==> config.mk <==
export PLATFORM = ihp-sg13g2
export DESIGN_NAME = output_interface_flat
export DESIGN_NICKNAME = d
export VERILOG_FILES = /design/src/rtl/output_interface_pkg.sv /design/src/rtl/output_interface_if.sv /design/src/rtl/output_interface_edge_rise_det.sv /design/src/rtl/output_interface.sv /design/src/flat_wrapper.sv
export SDC_FILE = /design/constraint.sdc
export NUM_CORES = 1
export LEC_CHECK = 0
export ABC_AREA = 1
export BUFFER_PORTS_ARGS = -buffer_cell sg13g2_buf_2
export CORE_MARGIN = 25
export CORE_UTILIZATION = 51
export CTS_BUF_LIST = sg13g2_buf_8 sg13g2_buf_16
export CTS_CLUSTER_SIZE = 4
export DETAILED_ROUTE_END_ITERATION = 10
export PLACE_DENSITY = 0.79
export REMOVE_ABC_BUFFERS = 1
export SLEW_MARGIN = 10
export SYNTH_ARGS = -nofsm -noshare
export SYNTH_HDL_FRONTEND = slang
export SYNTH_SLANG_ARGS = --single-unit
==> constraint.sdc <==
create_clock -name clk -period 2.8 [get_ports clk]
set_input_delay 0.28 -clock clk [delete_from_list [all_inputs] [get_ports clk]]
set_output_delay 0.28 -clock clk [all_outputs]
set_load 0.01 [all_outputs]
==> src/rtl/output_interface_pkg.sv <==
// Shared definitions for the AES wrapper byte-serial ports (input loader and
// output streamer): FSM state encodings and default geometry.
package aes_if_pkg;

  localparam int NBYTES_DEF = 16;
  localparam int DW_DEF     = 8;

  // Input-side loader states
  localparam logic [1:0] C_ID = 2'b00;
  localparam logic [1:0] C_SP = 2'b01;
  localparam logic [1:0] C_SK = 2'b10;
  localparam logic [1:0] C_ST = 2'b11;

  // Output-side streamer states
  localparam logic [1:0] O_ID = 2'b00;
  localparam logic [1:0] O_TX = 2'b01;

endpackage

==> src/rtl/output_interface_if.sv <==
// Host byte port of the AES output streamer: dout/dout_valid/dout_ready.
// Optional even-parity sideband dout_par when OUTPUT_INTERFACE_PARITY_EN is defined.
interface output_interface_if
  import aes_if_pkg::*;
#(
  parameter int DW = DW_DEF
) ();

  logic [DW-1:0] dout;
  logic          dout_valid;
  logic          dout_ready;
`ifdef OUTPUT_INTERFACE_PARITY_EN
  logic          dout_par;

  modport master (output dout, output dout_valid, output dout_par, input dout_ready);
  modport slave  (input dout, input dout_valid, input dout_par, output dout_ready);
`else
  modport master (output dout, output dout_valid, input dout_ready);
  modport slave  (input dout, input dout_valid, output dout_ready);
`endif

endinterface

==> src/rtl/output_interface_edge_rise_det.sv <==
// Level sampler with rising-edge pulse. The sample register resets to 1 so a
// signal that is already high at reset release does not look like an edge.
module edge_rise_det (
  input  logic clk,
  input  logic rst,
  input  logic din,
  output logic rise
);

  logic sample_q;
  logic sample_d;

  // Next sample is simply the current level.
  always_comb begin
    sample_d = din;
  end

  // Registered copy of din, async active-high reset to 1.
  always_ff @(posedge clk or posedge rst) begin
    if (rst) begin
      sample_q <= 1'b1;
    end else begin
      sample_q <= sample_d;
    end
  end

  assign rise = ~sample_q & din;

endmodule

==> src/rtl/output_interface.sv <==
// AES return path: captures the 128-bit ciphertext on the engine's busy->done
// edge and streams it MSB byte first over a valid/ready host port.
// Optional OUTPUT_INTERFACE_PARITY_EN adds a registered even-parity bit.
module output_interface
  import aes_if_pkg::*;
#(
  parameter int NBYTES = NBYTES_DEF,
  parameter int DW     = DW_DEF
) (
  input  logic                 clk,
  input  logic                 rst_,
  input  logic                 engine_done,
  input  logic [NBYTES*DW-1:0] cipher_in,
  output_interface_if.master   host,
  output logic                 ct_busy,
  output logic                 block_done,
  output logic                 overrun
);

  localparam int              IDXW = (NBYTES > 1) ? $clog2(NBYTES) : 1;
  localparam logic [IDXW-1:0] LAST = IDXW'(NBYTES - 1);

  logic [1:0]           state_q, state_d;
  logic [IDXW-1:0]      idx_q, idx_d;
  logic [NBYTES*DW-1:0] cap_q, cap_d;
  logic [DW-1:0]        dout_q, dout_d;
  logic                 done_q, done_d;
  logic                 ovr_q, ovr_d;
  logic                 completion;
  logic [IDXW-1:0]      idx_inc;
  logic [DW-1:0]        next_byte;

  edge_rise_det u_eng_edge (
    .clk  (clk),
    .rst  (rst_),
    .din  (engine_done),
    .rise (completion)
  );

  // Byte following the one currently presented (MSB-first order).
  always_comb begin
    idx_inc   = idx_q + IDXW'(1);
    next_byte = '0;
    for (int unsigned i = 0; i < NBYTES; i++) begin
      if (idx_inc == IDXW'(i)) begin
        next_byte = cap_q[(NBYTES-1-i)*DW +: DW];
      end
    end
  end

  // Streaming FSM: capture on completion edge, advance on each accepted byte.
  always_comb begin
    state_d = state_q;
    idx_d   = idx_q;
    cap_d   = cap_q;
    dout_d  = dout_q;
    done_d  = 1'b0;
    ovr_d   = ovr_q;
    case (state_q)
      O_ID: begin
        if (completion) begin
          cap_d   = cipher_in;
          idx_d   = '0;
          dout_d  = cipher_in[NBYTES*DW-1 -: DW];
          state_d = O_TX;
        end
      end
      O_TX: begin
        // A completion while streaming is dropped and flagged.
        if (completion) begin
          ovr_d = 1'b1;
        end
        if (host.dout_ready) begin
          if (idx_q == LAST) begin
            idx_d   = '0;
            dout_d  = '0;
            done_d  = 1'b1;
            state_d = O_ID;
          end else begin
            idx_d  = idx_inc;
            dout_d = next_byte;
          end
        end
      end
      default: begin
        state_d = O_ID;
        idx_d   = '0;
        dout_d  = '0;
      end
    endcase
  end

  // State, capture and output registers with async active-high reset.
  always_ff @(posedge clk or posedge rst_) begin
    if (rst_) begin
      state_q <= O_ID;
      idx_q   <= '0;
      cap_q   <= '0;
      dout_q  <= '0;
      done_q  <= 1'b0;
      ovr_q   <= 1'b0;
    end else begin
      state_q <= state_d;
      idx_q   <= idx_d;
      cap_q   <= cap_d;
      dout_q  <= dout_d;
      done_q  <= done_d;
      ovr_q   <= ovr_d;
    end
  end

`ifdef OUTPUT_INTERFACE_PARITY_EN
  logic par_q;

  // Even parity tracks dout, so it is held whenever dout is held.
  always_ff @(posedge clk or posedge rst_) begin
    if (rst_) begin
      par_q <= 1'b0;
    end else begin
      par_q <= ^dout_d;
    end
  end

  assign host.dout_par = par_q;
`endif

  assign host.dout       = dout_q;
  assign host.dout_valid = (state_q == O_TX);
  assign ct_busy         = (state_q == O_TX);
  assign block_done      = done_q;
  assign overrun         = ovr_q;

endmodule

==> src/flat_wrapper.sv <==
// flat-port wrapper written by rule: the top's interface ports become plain ports
module output_interface_flat import aes_if_pkg::*;
#(
  parameter int NBYTES = NBYTES_DEF,
  parameter int DW     = DW_DEF
)
  (clk, rst_, engine_done, cipher_in, ct_busy, block_done, overrun, host_dout, host_dout_valid, host_dout_ready);
  output_interface_if #(.DW(DW)) host_i ();
  input  logic clk;
  input  logic rst_;
  input  logic engine_done;
  input  logic [NBYTES*DW-1:0] cipher_in;
  output logic ct_busy;
  output logic block_done;
  output logic overrun;
  output wire logic [$bits(host_i.dout)-1:0] host_dout;
  output wire logic [$bits(host_i.dout_valid)-1:0] host_dout_valid;
  input wire logic [$bits(host_i.dout_ready)-1:0] host_dout_ready;
  assign host_dout = host_i.dout;
  assign host_dout_valid = host_i.dout_valid;
  assign host_i.dout_ready = host_dout_ready;
  output_interface #(.NBYTES(NBYTES), .DW(DW)) u_core (.clk(clk), .rst_(rst_), .engine_done(engine_done), .cipher_in(cipher_in), .host(host_i), .ct_busy(ct_busy), .block_done(block_done), .overrun(overrun));
endmodule
### Yosys cells after proc, flatten, opt, wreduce, memory -nomap -nowiden

Cells that the tools add are included.

* bitwise gates (word level): 2
* $add $sub $neg: 1
* reduce and logical (&&, ||, !) cells: 6
* equality and inequality tests: 20
* muxes and demuxes: 31

Operators by type and width (number)
* $mux W8: 19
* $eq A4 B4 Y1 const B: 9
* $eq A4 B3 Y1 const B: 4
* $pmux W8 S2: 1
* $mux W4: 3
* $eq A4 B2 Y1 const B: 2
* $pmux W4 S2: 1
* $mux W2: 3
* $ne A2 B1 Y1 const B: 3
* $reduce_and A2 Y1: 3
* $add A4 B1 Y4 const B: 1
* $eq A4 B1 Y1 const B: 1
* $logic_not A4 Y1: 1
* $pmux W2 S2: 1
* $mux W1: 3
* $reduce_and A3 Y1: 1
* $eq A2 B1 Y1 const B: 1
* $logic_not A2 Y1: 1
* $and A1 B1 Y1: 1
* $not A1 Y1: 1

* register bits after elaboration: 145

### Longest topological paths before layout

Gate-level depths: netlist (run 1).

* word-level depth: 21
* gate-level depth with buffers: 13

### Hierarchy

Synthesis (run 1) repeated with hierarchy kept, for this count alone.

* cells, all modules: 803
* area total of the unflattened synthesis: 12731.6 µm²

Modules (own cells, without submodules)
* output_interface: instances 1, area an instance 12653.6 µm², cells an instance 798
* edge_rise_det: instances 1, area an instance 78.0 µm², cells an instance 5

### Worst setup path after synthesis (run 1)

OpenSTA, ideal clock, no wires.

* path type: flip-flop to flip-flop
* start point: register u_core.idx_q[1]
* end point: register u_core.dout_q[1] (netlist: u_core.host.dout[1])
* slack: 1.768 ns
* period minus slack after synthesis: 1.032 ns
* buffers on the path: 3
* arrival: 0.911 ns
* stages on the path, launching flop included: 14
* cell sequence: dfrbpq_1 > buf_16 > nand2_2 > nor2b_2 > buf_8 > buf_16 > nand3_1 > nand2_1 > nor2_1 > nand2_2 > nor2_2 > nand2_2 > nand2_1 > a21oi_2

* word-level cells in the longest chain between the ends: 21
* elaborated cells between the ends (all ways): 37
* those cells by class: 1 x add/sub; 16 x eq/ne; 19 x mux; 1 x reduce/logical

Ends and longest elaborated chain
* from (decl): line output_interface.sv:24 `logic [IDXW-1:0] idx_q, idx_d;`
* from (signal assigned): line output_interface.sv:104 `idx_q <= idx_d;`
* $add A4 B1 Y4: line output_interface.sv:42 `idx_inc = idx_q + IDXW'(1);`
* $logic_not A4 Y1: line output_interface.sv:45 `if (idx_inc == IDXW'(i)) begin`
* $mux W8 (16 in series): line output_interface.sv:45
* $mux W8 *: line output_interface.sv:74 `if (idx_q == LAST) begin`
* $mux W8 *: line output_interface.sv:73 `if (host.dout_ready) begin`
* $pmux W8 S2 *: line output_interface.sv:59 `case (state_q)`
* to (signal assigned): line output_interface.sv:106 `dout_q <= dout_d;`
* to (decl): line output_interface.sv:26 `logic [DW-1:0] dout_q, dout_d;`

Mark *: on every way between the ends. The rest lies on a longest branch, timed or not. The select of a mux whose other input is x is not followed.
A chain may end at the register's enable or synchronous reset.

### Worst setup path after layout (run 1)

* start point: register u_core.idx_q[1]
* end point: register u_core.dout_q[6] (netlist: u_core.host.dout[6])

Same word-level chain as after synthesis.

==> results_tabular.tex, run 1 <==
\begin{tabular}{lr}
\hline
Metric & Value \\
\hline
\multicolumn{2}{l}{\textbf{Setup path}} \\
\quad Cells on worst reg2reg path & 11 \\
\quad CP startpoint & u\_core.idx\_q[1] \\
\quad Critical Path, Cell by Cell & buf\_1, inv\_4, buf\_1, nand4\_1, nor2\_1, nor2\_1, nand2\_1, nor2\_1, nand2\_2, nand2\_1, a21oi\_2 \\
\quad Combined buffer and inverter count along the critical path & 3 \\
\quad Max Fanout on Critical Path & 8 \\
\quad Worst EP required & 3.05 ns \\
\quad Type of the setup path with the least slack & register to register \\
\quad Kind of start point of the critical path & register \\
\quad Slowest cell on the critical path & sg13g2\_nand4\_1 \\
\quad Worst reg2reg startpoint & u\_core.idx\_q[1] \\
\quad Top Family by Delay on Critical Path & simple AND/OR/NAND/NOR gates \\
\quad Worst-case register-to-register setup slack & 1.05 ns \\
\quad Critical path data arrival time & 2.00 ns \\
\quad Worst r2r dst & u\_core.host.dout[6] \\
\quad Cell repeated most along the worst path & sg13g2\_nor2\_1 \\
\quad Critical Path End Type & register \\
\quad Peak per-stage delay on the critical path & 0.55 ns \\
\multicolumn{2}{l}{\textbf{Synth}} \\
\quad Xor-xnor portion of the synthesized cell area & 0\% \\
\quad Largest family of logic cells by synthesized area & simple AND/OR/NAND/NOR gates \\
\quad Count of cell types in the netlist & 25 \\
\quad Compound-gate portion of the synthesized area & 7.62\% \\
\quad Share of cell area taken by muxes after synthesis & 6.72\% \\
\quad Top cells by instance count after synthesis & sg13g2\_nor2\_1, sg13g2\_dfrbpq\_1, sg13g2\_inv\_1, sg13g2\_a21oi\_1, sg13g2\_nand2\_1 \\
\quad Area fraction in and, or, nand and nor cells after synthesis & 22.4\% \\
\quad Synthesized cell area & 0.0130 mm2 \\
\quad Largest cells by area after synthesis & sg13g2\_dfrbpq\_1, sg13g2\_nor2\_1, sg13g2\_mux2\_1 \\
\quad Proportion of synthesized chip area in sequential cells & 54.4\% \\
\quad Top-count cell post-synth & sg13g2\_nor2\_1 \\
\quad Number of synthesized register bits & 144 \\
\quad Mean instance size in the synthesized netlist & 16.0 um2 \\
\quad Post-synth top area cell & sg13g2\_dfrbpq\_1 \\
\quad Primary FF master, synth & sg13g2\_dfrbpq\_1 \\
\quad Gate count after technology mapping & 809 \\
\quad Yosys top cell area share & 54.4\% \\
\quad Number of synthesis warnings & 1 \\
\multicolumn{2}{l}{\textbf{Drt}} \\
\quad Post-DR wirelength/cell & 28.1 um \\
\quad Number of iterations in the first detailed-routing pass & 5 \\
\quad Metal2 Routed Length & 14.6 mm \\
\quad Drt via density & 5.69 \\
\quad Total DRC errors in the routed layout & 0 \\
\quad Metal4 routed wirelength & 957 um \\
\quad Drt total wl & 29.4 mm \\
\quad Total via count after detailed routing & 5,954 \\
\quad DR top layer & Metal5 \\
\quad Antenna violation net count after detailed routing & 0 \\
\quad Number of violations reported at the end of detailed-routing iteration 0 & 412 \\
\quad Length of routed Metal3 wiring & 13.8 mm \\
\multicolumn{2}{l}{\textbf{Timing}} \\
\quad RSZ-0062 raised after global routing & false \\
\quad Slew @ Worst Pin & 0.680 ns \\
\quad Setup skew after layout & 0.00801 ns \\
\quad Worst-case hold slack & 0.0426 ns \\
\quad Final Hold Vio Count & 0 \\
\quad Slew Limit Fails & 0 \\
\quad Worst-case headroom to the max-slew limit & 72.9\% \\
\quad Final-layout setup total negative slack & 0 ns \\
\quad Number of setup violations in the final report & 0 \\
\quad Final critical-path share of the clock period & 62.6\% \\
\quad Max-fanout violation count & 1 \\
\quad Peak Freq & 0.571 GHz \\
\quad Clock period minus worst slack & 1.75 ns \\
\multicolumn{2}{l}{\textbf{Layout}} \\
\quad Final nets & 1,165 \\
\quad Number of filler instances in the final layout & 1,264 \\
\quad Synthesis-to-finish area growth & 22.3\% \\
\quad Share of layout cells above drive strength 1 & 22.7\% \\
\quad Diodes inserted & 0 \\
\multicolumn{2}{l}{\textbf{CTS}} \\
\quad Resize count post-CTS & 0 \\
\quad Max Root-Sink Buffers & 3 \\
\quad Clock Sinks & 144 \\
\quad Inserted Clock Buffers & 49 \\
\quad H-tree level count & 5 \\
\quad Buffer count from post-CTS setup fixing & 0 \\
\quad Clock tree from TritonCTS & built \\
\quad Clock latency of the later-clocked register in the worst-skew pair & 0.38 ns \\
\quad Total of hold buffers inserted after clock tree synthesis & 0 \\
\quad Clock transition at the registers of the reported paths & 0.03 ns \\
\quad Clk Tree Root Cell & sg13g2\_buf\_8 \\
\multicolumn{2}{l}{\textbf{Die}} \\
\quad Vertical extent of the die & 209 um \\
\quad Die Footprint & 0.0438 mm2 \\
\quad \# Taps & 0 \\
\quad FP Rows & 41 \\
\quad Number of I/O pins & 144 \\
\quad Area of the placeable core & 0.0246 mm2 \\
\quad Die span in x & 209 um \\
\quad Initial standard-cell utilization of the core & 52.6\% \\
\multicolumn{2}{l}{\textbf{Global route}} \\
\quad Global Route Usage Sum & 8.93\% \\
\quad Number of global-route vias before repair & 6,228 \\
\quad Antenna violations before repair & 0 \\
\quad Pin count of the biggest net entering global routing & 17 \\
\quad Wire length of the first global-routing pass & 44.2 mm \\
\quad GRT overflow & 0 \\
\multicolumn{2}{l}{\textbf{Place}} \\
\quad Dpl hpwl & 23.1 mm \\
\quad \# port buffers & 143 \\
\quad Final weighted congestion of routability-driven global placement & 0.526 \\
\multicolumn{2}{l}{\textbf{Min path}} \\
\quad Hold path endpoint & u\_core.u\_eng\_edge.sample\_q \\
\quad Worst min-delay path category & primary input to register \\
\quad Instance count along the most critical hold path & 2 \\
\quad Start point of the worst hold path & engine\_done \\
\multicolumn{2}{l}{\textbf{Pwr}} \\
\quad Worst IR Drop VDD & 8.45 mV \\
\quad Power per cell area & 556 mW/mm2 \\
\quad Leakage power & 661 nW \\
\quad Final Power & 8.81 mW \\
\multicolumn{2}{l}{\textbf{Outcome}} \\
\quad Outcome & finished, violations left \\
\quad Violated checks & max-fanout violations \\
\multicolumn{2}{l}{\textbf{Flow run}} \\
\quad Number of max-capacitance violations reported & 0 \\
\hline
\end{tabular}
==> per-stage QoR <==
stage	cell area (um2)	setup slack, ns	util, %	std cells
final	15800	1.05	64.3	1047
after global routing	15800	0.849	64.3	1047
after CTS	15800	0.996	64.3	1047
after detailed placement	14300	1.00	57.9	982
after global placement	14300	1.07	57.9	982
after floorplan	12400	-3.59	-	763
==> worst register-to-register path: cells and delay by family (launching register included) <==
kind / cells / stage delay (ns)
AO/OA/AOI/OAI: 1 / 0.07
buffers and inverters: 3 / 0.38
flip-flops: 1 / 0.18
AND/OR/NAND/NOR: 7 / 1.01
==> layer usage <==
layer / up-vias / global-route usage [%]
Metal1: 3129 / -
Metal2: 2678 / 20.7
Metal3: 145 / 15.3
Metal4: 2 / 0.284
Metal5: - / 0
==> kinds of logic after synthesis <==
kind of cell / after synthesis
AND/OR/NAND/NOR: 367
flip-flops: 144
AO/OA/AOI/OAI: 104
buffers and inverters: 146
multiplexers: 48
==> report_power, final <==
group / switching [mW] / internal, mW
logic: 1.17 / 0.812
registers: 0.269 / 4.11
clock network: 0.747 / 1.71
==> layout make-up <==
cell class | count | area, um2 | share of cell area [%]
repair buffers | 219 | 1850 | 11.7
inverters | 100 | 577 | 3.64
multi-input cells | 519 | 4760 | 30.1
clock inverters | 16 | 87.1 | 0.550
clock buffers | 49 | 1500 | 9.49
flip-flops and latches | 144 | 7050 | 44.5
==> worst max path at each step <==
stage,endpoint,slack [ns],depth (start not counted)
2_1_floorplan,u_core.host.dout[2],-3.59,6
3_3_place_gp,u_core.host.dout[6],1.07,11
3_5_place_dp,u_core.host.dout[6],1.00,11
4_1_cts,u_core.host.dout[6],1.0,11
5_1_grt,u_core.host.dout[6],0.85,11
6_report,u_core.host.dout[6],1.05,11
==> registers in the layout (all words and copies together) (netlist names) <==
signal,flops
u_core.block_done,1
u_core.cap_q,128
u_core.host.dout,8
u_core.idx_q,4
u_core.overrun,1
u_core.state_q,1
u_core.u_eng_edge.sample_q,1
==> cells in the final DEF (no fill, tap or decap) <==
cell             count
sg13g2_nor2b_2       2
sg13g2_nor4_1        1
sg13g2_inv_4         6
sg13g2_nand2_2      17
sg13g2_nand2b_1      1
sg13g2_a21oi_2       8
sg13g2_nor3_1        1
sg13g2_nand2_1      60
sg13g2_mux2_1       48
sg13g2_dfrbpq_1    144
sg13g2_o21ai_1      11
sg13g2_nor4_2        1
sg13g2_nand4_1      13
sg13g2_nand3_1      27
sg13g2_nor3_2        1
sg13g2_buf_1        73
sg13g2_nor2_1      227
sg13g2_a21oi_1      85
sg13g2_nor2_2        8
sg13g2_buf_8        33
sg13g2_inv_1       110
sg13g2_nor2b_1       8
sg13g2_buf_2       146
sg13g2_buf_16       16
Note: power is estimated with default switching activity, not from simulation.
==> run 2, diff against run 1 <==
Clock period 2.8 ns to 1.5 ns, I/O delays scaled along.
==> results_tabular.tex, run 2 (synthesized netlist as in run 1, its figures left out) <==
\begin{tabular}{lr}
\hline
Metric & Value \\
\hline
\multicolumn{2}{l}{\textbf{Min path}} \\
\quad Start point of the worst hold path & host\_dout\_ready \\
\quad Instance count along the most critical hold path & 5 (+3) \\
\quad Worst min-delay path category & primary input to register \\
\quad Hold path endpoint & u\_core.host.dout[2] \\
\multicolumn{2}{l}{\textbf{Setup path}} \\
\quad Worst EP required & 1.74 ns (-1.31 ns) \\
\quad Worst-case register-to-register setup slack & 0.12 ns (-0.92 ns) \\
\quad Slowest cell on the critical path & sg13g2\_dfrbpq\_1 \\
\quad Cell repeated most along the worst path & sg13g2\_nor2\_1 \\
\quad Critical Path, Cell by Cell & inv\_4, buf\_1, nand4\_1, buf\_1, nor2\_1, nor2\_1, nand2\_1, nor2\_1, nand2\_2, nand2\_1, a21oi\_2 \\
\quad Worst reg2reg startpoint & u\_core.idx\_q[0] \\
\quad Critical path data arrival time & 1.62 ns (-0.38 ns) \\
\quad Cells on worst reg2reg path & 11 (unchanged) \\
\quad Peak per-stage delay on the critical path & 0.22 ns (-0.33 ns) \\
\quad Worst r2r dst & u\_core.host.dout[4] \\
\quad Kind of start point of the critical path & register \\
\quad Critical Path End Type & register \\
\quad CP startpoint & u\_core.idx\_q[0] \\
\quad Max Fanout on Critical Path & 6 (-2) \\
\quad Type of the setup path with the least slack & register to register \\
\multicolumn{2}{l}{\textbf{Timing}} \\
\quad Clock period minus worst slack & 1.38 ns (-0.375 ns) \\
\quad Final critical-path share of the clock period & 91.8\% (+29 points) \\
\quad Peak Freq & 0.726 GHz (+27\%) \\
\quad Worst-case hold slack & 0.233 ns (+0.190 ns) \\
\quad Final Hold Vio Count & 0 (unchanged) \\
\quad Number of setup violations in the final report & 0 (unchanged) \\
\quad Final-layout setup total negative slack & 0 ns (unchanged) \\
\quad Setup skew after layout & 0.0203 ns (+0.0123 ns) \\
\quad Slew @ Worst Pin & 0.285 ns (-0.395 ns) \\
\quad Slew Limit Fails & 0 (unchanged) \\
\quad Worst-case headroom to the max-slew limit & 88.6\% (+16 points) \\
\quad Max-fanout violation count & 1 (unchanged) \\
\multicolumn{2}{l}{\textbf{Die}} \\
\quad FP Rows & 41 (unchanged) \\
\quad Number of I/O pins & 144 (unchanged) \\
\quad Die span in x & 209 um (unchanged) \\
\quad Die Footprint & 0.0438 mm2 (unchanged) \\
\quad \# Taps & 0 (unchanged) \\
\quad Initial standard-cell utilization of the core & 52.6\% (unchanged) \\
\quad Vertical extent of the die & 209 um (unchanged) \\
\quad Area of the placeable core & 0.0246 mm2 (unchanged) \\
\multicolumn{2}{l}{\textbf{Layout}} \\
\quad Area of the multi-input gates & 0.00476 mm2 (unchanged) \\
\quad Share of layout cells above drive strength 1 & 21.2\% (-1.6 points) \\
\quad Number of flip-flops in the largest register & 128 (unchanged) \\
\quad Core occupancy in the finished layout & 74.4\% (+10 points) \\
\quad Number of filler instances in the final layout & 965 (-24\%) \\
\quad Sequential cell area & 0.00705 mm2 (unchanged) \\
\quad Most used cells in the layout excluding fill and tap cells & sg13g2\_nor2\_1, sg13g2\_buf\_2, sg13g2\_dfrbpq\_1 \\
\quad Synthesis-to-finish area growth & 41.3\% \\
\quad Final nets & 1,327 (+14\%) \\
\quad Diodes inserted & 0 (unchanged) \\
\quad Commonest non-fill, non-tap cell in the layout & sg13g2\_nor2\_1 \\
\quad Largest Register & u\_core.cap\_q \\
\multicolumn{2}{l}{\textbf{Pwr}} \\
\quad Worst IR Drop VDD & 21.8 mV (+160\%) \\
\quad Power per cell area & 929 mW/mm2 (+67\%) \\
\quad Leakage power & 583 nW (-12\%) \\
\quad Final Power & 17.0 mW (+93\%) \\
\multicolumn{2}{l}{\textbf{Drt}} \\
\quad Total via count after detailed routing & 6,822 (+15\%) \\
\quad Metal4 routed wirelength & 1.86 mm (+95\%) \\
\quad Post-DR wirelength/cell & 28.6 um (+1.9\%) \\
\quad Drt total wl & 34.6 mm (+18\%) \\
\quad DR top layer & Metal5 \\
\quad Total DRC errors in the routed layout & 0 (unchanged) \\
\quad Metal2 Routed Length & 18.1 mm (+24\%) \\
\quad Length of routed Metal3 wiring & 14.6 mm (+5.3\%) \\
\quad Antenna violation net count after detailed routing & 0 (unchanged) \\
\quad Drt via density & 5.64 (-0.77\%) \\
\quad Number of violations reported at the end of detailed-routing iteration 0 & 431 (+4.6\%) \\
\quad Number of iterations in the first detailed-routing pass & 7 (+2) \\
\multicolumn{2}{l}{\textbf{CTS}} \\
\quad Inserted Clock Buffers & 49 (unchanged) \\
\quad H-tree level count & 5 (unchanged) \\
\quad Clock Sinks & 144 (unchanged) \\
\quad Clock latency of the later-clocked register in the worst-skew pair & 0.38 ns (about the same) \\
\quad Max Root-Sink Buffers & 3 (unchanged) \\
\quad Clk Tree Root Cell & sg13g2\_buf\_8 \\
\quad Clock tree from TritonCTS & built \\
\quad Clock transition at the registers of the reported paths & 0.03 ns (about the same) \\
\multicolumn{2}{l}{\textbf{Global route}} \\
\quad Pin count of the biggest net entering global routing & 17 (unchanged) \\
\quad GRT overflow & 0 (unchanged) \\
\quad Number of global-route vias before repair & 7,042 (+13\%) \\
\quad Antenna violations before repair & 0 (unchanged) \\
\quad Global Route Usage Sum & 10.3\% (+1.4 points) \\
\quad Wire length of the first global-routing pass & 51.5 mm (+17\%) \\
\multicolumn{2}{l}{\textbf{Outcome}} \\
\quad Outcome & finished, violations left \\
\quad Violated checks & max-fanout violations \\
\multicolumn{2}{l}{\textbf{Flow run}} \\
\quad Number of max-capacitance violations reported & 0 (unchanged) \\
\multicolumn{2}{l}{\textbf{Place}} \\
\quad Dpl hpwl & 23.8 mm (+2.7\%) \\
\quad Final weighted congestion of routability-driven global placement & 0.542 (+3.0\%) \\
\quad \# port buffers & 143 (unchanged) \\
\hline
\end{tabular}
[run 2: cell types whose count changed in the layout (fill, tap and decap cells not counted)]
cell,before,now
sg13g2_buf_1,73,88
sg13g2_buf_2,146,156
sg13g2_buf_4,0,3
sg13g2_buf_8,33,38
sg13g2_dlygate4sd3_1,0,129
[run 2: layer usage]
layer	global-route usage (%)	vias up
Metal5	0	-
Metal4	0.490	4
Metal1	-	3450
Metal2	26.3	3132
Metal3	15.6	236
[run 2: worst max path at each step]
| stage | end | cells after the start |
|---|---|---|
| final | u_core.host.dout[4] | 11 |
| after global routing | u_core.host.dout[7] | 10 |
| after CTS | u_core.cap_q[6] | 8 |
| after detailed placement | u_core.cap_q[6] | 8 |
| after global placement | u_core.host.dout[7] | 9 |
| after floorplan | u_core.host.dout[2] | 6 |
[run 2: critical path, delay by kind of cell (launching register included)]
kind	cells	cell delay, ns
buffers and inverters	3	0.38
flip-flops	1	0.22
AO/OA/AOI/OAI	1	0.07
AND/OR/NAND/NOR	7	0.58
[run 2: stage by stage]
step	setup slack (ns)	cells	cell area, um2
final	0.123	1209	18300
after global routing	-0.00627	1209	18300
after CTS	0.124	1207	18300
after detailed placement	0.137	1013	14600
after global placement	0.201	1012	14600
after floorplan	-4.89	763	12400
[run 2: cell type report]
class	count	share of cell area, %
Sequential cell	144	38.5
Multi-Input combinational cell	519	26.0
Clock inverter	16	0.476
Clock buffer	49	8.22
Inverter	100	3.15
Timing Repair Buffer	381	23.6
[run 2: power breakdown]
group	switching, mW	internal [mW]
combinational	2.42	1.79
clock	1.43	3.19
sequential	0.522	7.67
total	4.37	12.6
[run 2: repair_timing]
item / CTS / global route
setup endpoints to repair: 0 / 17
gates resized for setup: 0 / 4
setup buffers: 0 / 2
endpoints found under the hold margin: 130 / 0
hold buffers: 129 / 0
==> run 3, diff against run 2 <==
Settings changed: PLACE_DENSITY 0.79 to 0.86.
==> results_tabular.tex, run 3 (synthesized netlist as in run 1, its figures left out) <==
\begin{tabular}{lr}
\hline
Metric & Value \\
\hline
\multicolumn{2}{l}{\textbf{Outcome}} \\
\quad Outcome & finished, violations left \\
\quad Violated checks & max-fanout violations \\
\multicolumn{2}{l}{\textbf{Die}} \\
\quad Initial standard-cell utilization of the core & 52.6\% (unchanged) \\
\quad Die Footprint & 0.0438 mm2 (unchanged) \\
\quad FP Rows & 41 (unchanged) \\
\quad Die span in x & 209 um (unchanged) \\
\quad Number of I/O pins & 144 (unchanged) \\
\quad Vertical extent of the die & 209 um (unchanged) \\
\quad Area of the placeable core & 0.0246 mm2 (unchanged) \\
\quad \# Taps & 0 (unchanged) \\
\multicolumn{2}{l}{\textbf{Setup path}} \\
\quad Max Fanout on Critical Path & 8 (+2) \\
\quad Worst EP required & 1.75 ns (about the same) \\
\quad Critical Path End Type & register \\
\quad Worst reg2reg startpoint & u\_core.idx\_q[1] \\
\quad Critical path data arrival time & 1.63 ns (about the same) \\
\quad CP startpoint & u\_core.idx\_q[1] \\
\quad Kind of start point of the critical path & register \\
\quad Type of the setup path with the least slack & register to register \\
\quad Worst-case register-to-register setup slack & 0.12 ns (about the same) \\
\multicolumn{2}{l}{\textbf{Drt}} \\
\quad Antenna violation net count after detailed routing & 0 (unchanged) \\
\quad Total via count after detailed routing & 6,958 (+2.0\%) \\
\quad Post-DR wirelength/cell & 28.6 um (+0.13\%) \\
\quad Drt total wl & 34.6 mm (about the same) \\
\quad Total DRC errors in the routed layout & 0 (unchanged) \\
\quad Number of violations reported at the end of detailed-routing iteration 0 & 534 (+24\%) \\
\quad Drt via density & 5.76 (+2.2\%) \\
\quad Number of iterations in the first detailed-routing pass & 7 (unchanged) \\
\multicolumn{2}{l}{\textbf{Global route}} \\
\quad Pin count of the biggest net entering global routing & 17 (unchanged) \\
\quad Global Route Usage Sum & 10.4\% (+0.089 points) \\
\quad Antenna violations before repair & 0 (unchanged) \\
\quad Wire length of the first global-routing pass & 51.9 mm (+0.68\%) \\
\quad GRT overflow & 0 (unchanged) \\
\quad Number of global-route vias before repair & 6,930 (-1.6\%) \\
\multicolumn{2}{l}{\textbf{Pwr}} \\
\quad Power per cell area & 929 mW/mm2 (about the same) \\
\quad Combinational Power Share & 24.5\% (-0.2 points) \\
\quad Leakage power & 578 nW (-0.86\%) \\
\quad Power share of the clock group & 27.1\% (about the same) \\
\quad Worst IR Drop VDD & 11.5 mV (-47\%) \\
\quad Sequential share of power & 48.4\% (+0.3 points) \\
\quad P\_int & 12.6 mW (about the same) \\
\quad Switching Power & 4.34 mW (-0.82\%) \\
\quad Net switching share of the total power & 25.5\% (-0.16 points) \\
\multicolumn{2}{l}{\textbf{Timing}} \\
\quad Worst-case hold slack & 0.0829 ns (-0.150 ns) \\
\quad Setup skew after layout & 0.00570 ns (-0.0146 ns) \\
\quad RSZ-0062 raised after global routing & false \\
\quad Slew @ Worst Pin & 0.336 ns (+0.0511 ns) \\
\quad Final critical-path share of the clock period & 92.2\% (+0.36 points) \\
\quad Peak Freq & 0.723 GHz (-0.39\%) \\
\quad Clock period minus worst slack & 1.38 ns (+0.00537 ns) \\
\quad Max-fanout violation count & 1 (unchanged) \\
\quad Number of setup violations in the final report & 0 (unchanged) \\
\quad Worst-case headroom to the max-slew limit & 86.6\% (-2.0 points) \\
\quad Slew Limit Fails & 0 (unchanged) \\
\quad Final Hold Vio Count & 0 (unchanged) \\
\multicolumn{2}{l}{\textbf{Flow run}} \\
\quad Number of max-capacitance violations reported & 0 (unchanged) \\
\multicolumn{2}{l}{\textbf{CTS}} \\
\quad Max Root-Sink Buffers & 3 (unchanged) \\
\quad Clock tree from TritonCTS & built \\
\quad Clock transition at the registers of the reported paths & 0.03 ns (about the same) \\
\quad Clock Sinks & 144 (unchanged) \\
\quad Inserted Clock Buffers & 49 (unchanged) \\
\quad Clock latency of the later-clocked register in the worst-skew pair & 0.37 ns (about the same) \\
\quad Clk Tree Root Cell & sg13g2\_buf\_8 \\
\quad H-tree level count & 5 (unchanged) \\
\multicolumn{2}{l}{\textbf{Layout}} \\
\quad Core occupancy in the finished layout & 74.2\% (-0.13 points) \\
\quad Share of layout cells above drive strength 1 & 21.9\% (+0.70 points) \\
\quad Non-filler instance count after layout & 1,207 (-0.17\%) \\
\quad Largest Register & u\_core.cap\_q \\
\quad Diodes inserted & 0 (unchanged) \\
\quad Number of flip-flops in the largest register & 128 (unchanged) \\
\quad Commonest non-fill, non-tap cell in the layout & sg13g2\_nor2\_1 \\
\quad Number of filler instances in the final layout & 1,010 (+4.7\%) \\
\quad Area of the multi-input gates & 0.00476 mm2 (unchanged) \\
\quad Sequential cell area & 0.00705 mm2 (unchanged) \\
\quad Final nets & 1,325 (-0.15\%) \\
\quad Synthesis-to-finish area growth & 41.1\% \\
\quad Most used cells in the layout excluding fill and tap cells & sg13g2\_nor2\_1, sg13g2\_buf\_2, sg13g2\_dfrbpq\_1 \\
\multicolumn{2}{l}{\textbf{Place}} \\
\quad Number of cells after detailed placement & 1,010 (-0.30\%) \\
\quad Final weighted congestion of routability-driven global placement & 0.531 (-2.0\%) \\
\quad \# port buffers & 143 (unchanged) \\
\quad Dpl hpwl & 23.6 mm (-0.65\%) \\
\multicolumn{2}{l}{\textbf{Min path}} \\
\quad Worst min-delay path category & primary input to register \\
\quad Start point of the worst hold path & host\_dout\_ready \\
\hline
\end{tabular}
-- run 3: changes by cell type in the layout (fill, tap and decap cells not counted) --
cell / delta
sg13g2_buf_4: -3
sg13g2_buf_2: +12
sg13g2_buf_8: -1
sg13g2_buf_1: -10
-- run 3: stage by stage --
step | power (mW) | cell area (um2) | setup slack, ns | setup TNS, ns
global route | 17.8 | 18300 | 0.00619 | 0
floorplan | 11.0 | 12400 | -4.89 | -756.21
detailed placement | 12.0 | 14600 | 0.113 | 0
finish | 17.0 | 18300 | 0.118 | 0
CTS | 16.9 | 18200 | 0.0830 | 0
global placement | 11.9 | 14500 | 0.169 | 0
-- run 3: worst paths after layout --
kind                       depth (start not counted)                  end
min in group asynchronous                          2      u_core.idx_q[3]
setup / recovery                                  10  u_core.host.dout[6]
max in group asynchronous                          4     u_core.cap_q[92]
hold reg to reg                                    1       u_core.overrun
hold / removal                                     3    u_core.block_done
setup reg to reg                                  10  u_core.host.dout[6]
-- run 3: layout make-up --
type	count	share of cell area, %
multi-input combinational	519	26.1
sequential	144	38.6
clock inverter	16	0.476
inverter	100	3.16
timing repair buffer	379	23.5
clock buffer	49	8.23
-- run 3: critical path, cell delays in order (launching register included) --
cell and delay, ns:
sg13g2_dfrbpq_1 0.27, sg13g2_buf_1 0.16, sg13g2_nand2_2 0.10, sg13g2_nor3_1 0.29, sg13g2_nand2_1 0.11, sg13g2_nand2_1 0.06, sg13g2_nor2_1 0.04, sg13g2_nor2b_2 0.08
sg13g2_nand2_2 0.03, sg13g2_nand2_1 0.06, sg13g2_a21oi_2 0.06
-- run 3: layer usage --
| layer | GRT usage [%] | vias to the layer above | wire [um] |
|---|---|---|---|
| Metal5 | 0 | - | 41 |
| Metal4 | 0.784 | 5 | 2370 |
| Metal3 | 15.4 | 304 | 14400 |
| Metal2 | 26.7 | 3197 | 17700 |
| Metal1 | - | 3452 | - |
-- run 3: power groups by stage --
stage / Combinational, mW / Sequential [mW] / Clock [mW]
after detailed placement: 3.79 / 8.24 / 0
after global placement: 3.67 / 8.19 / 0
after CTS: 4.06 / 8.22 / 4.62
final: 4.16 / 8.22 / 4.60
after global routing: 4.60 / 8.34 / 4.82
after floorplan: 2.79 / 8.17 / 0
-- run 3: what timing repair did --
action / CTS / global route
setup endpoints to repair: 0 / 6
endpoints found under the hold margin: 130 / 0
resized for setup: 0 / 3
hold buffers: 129 / 0
setup buffers: 0 / 3
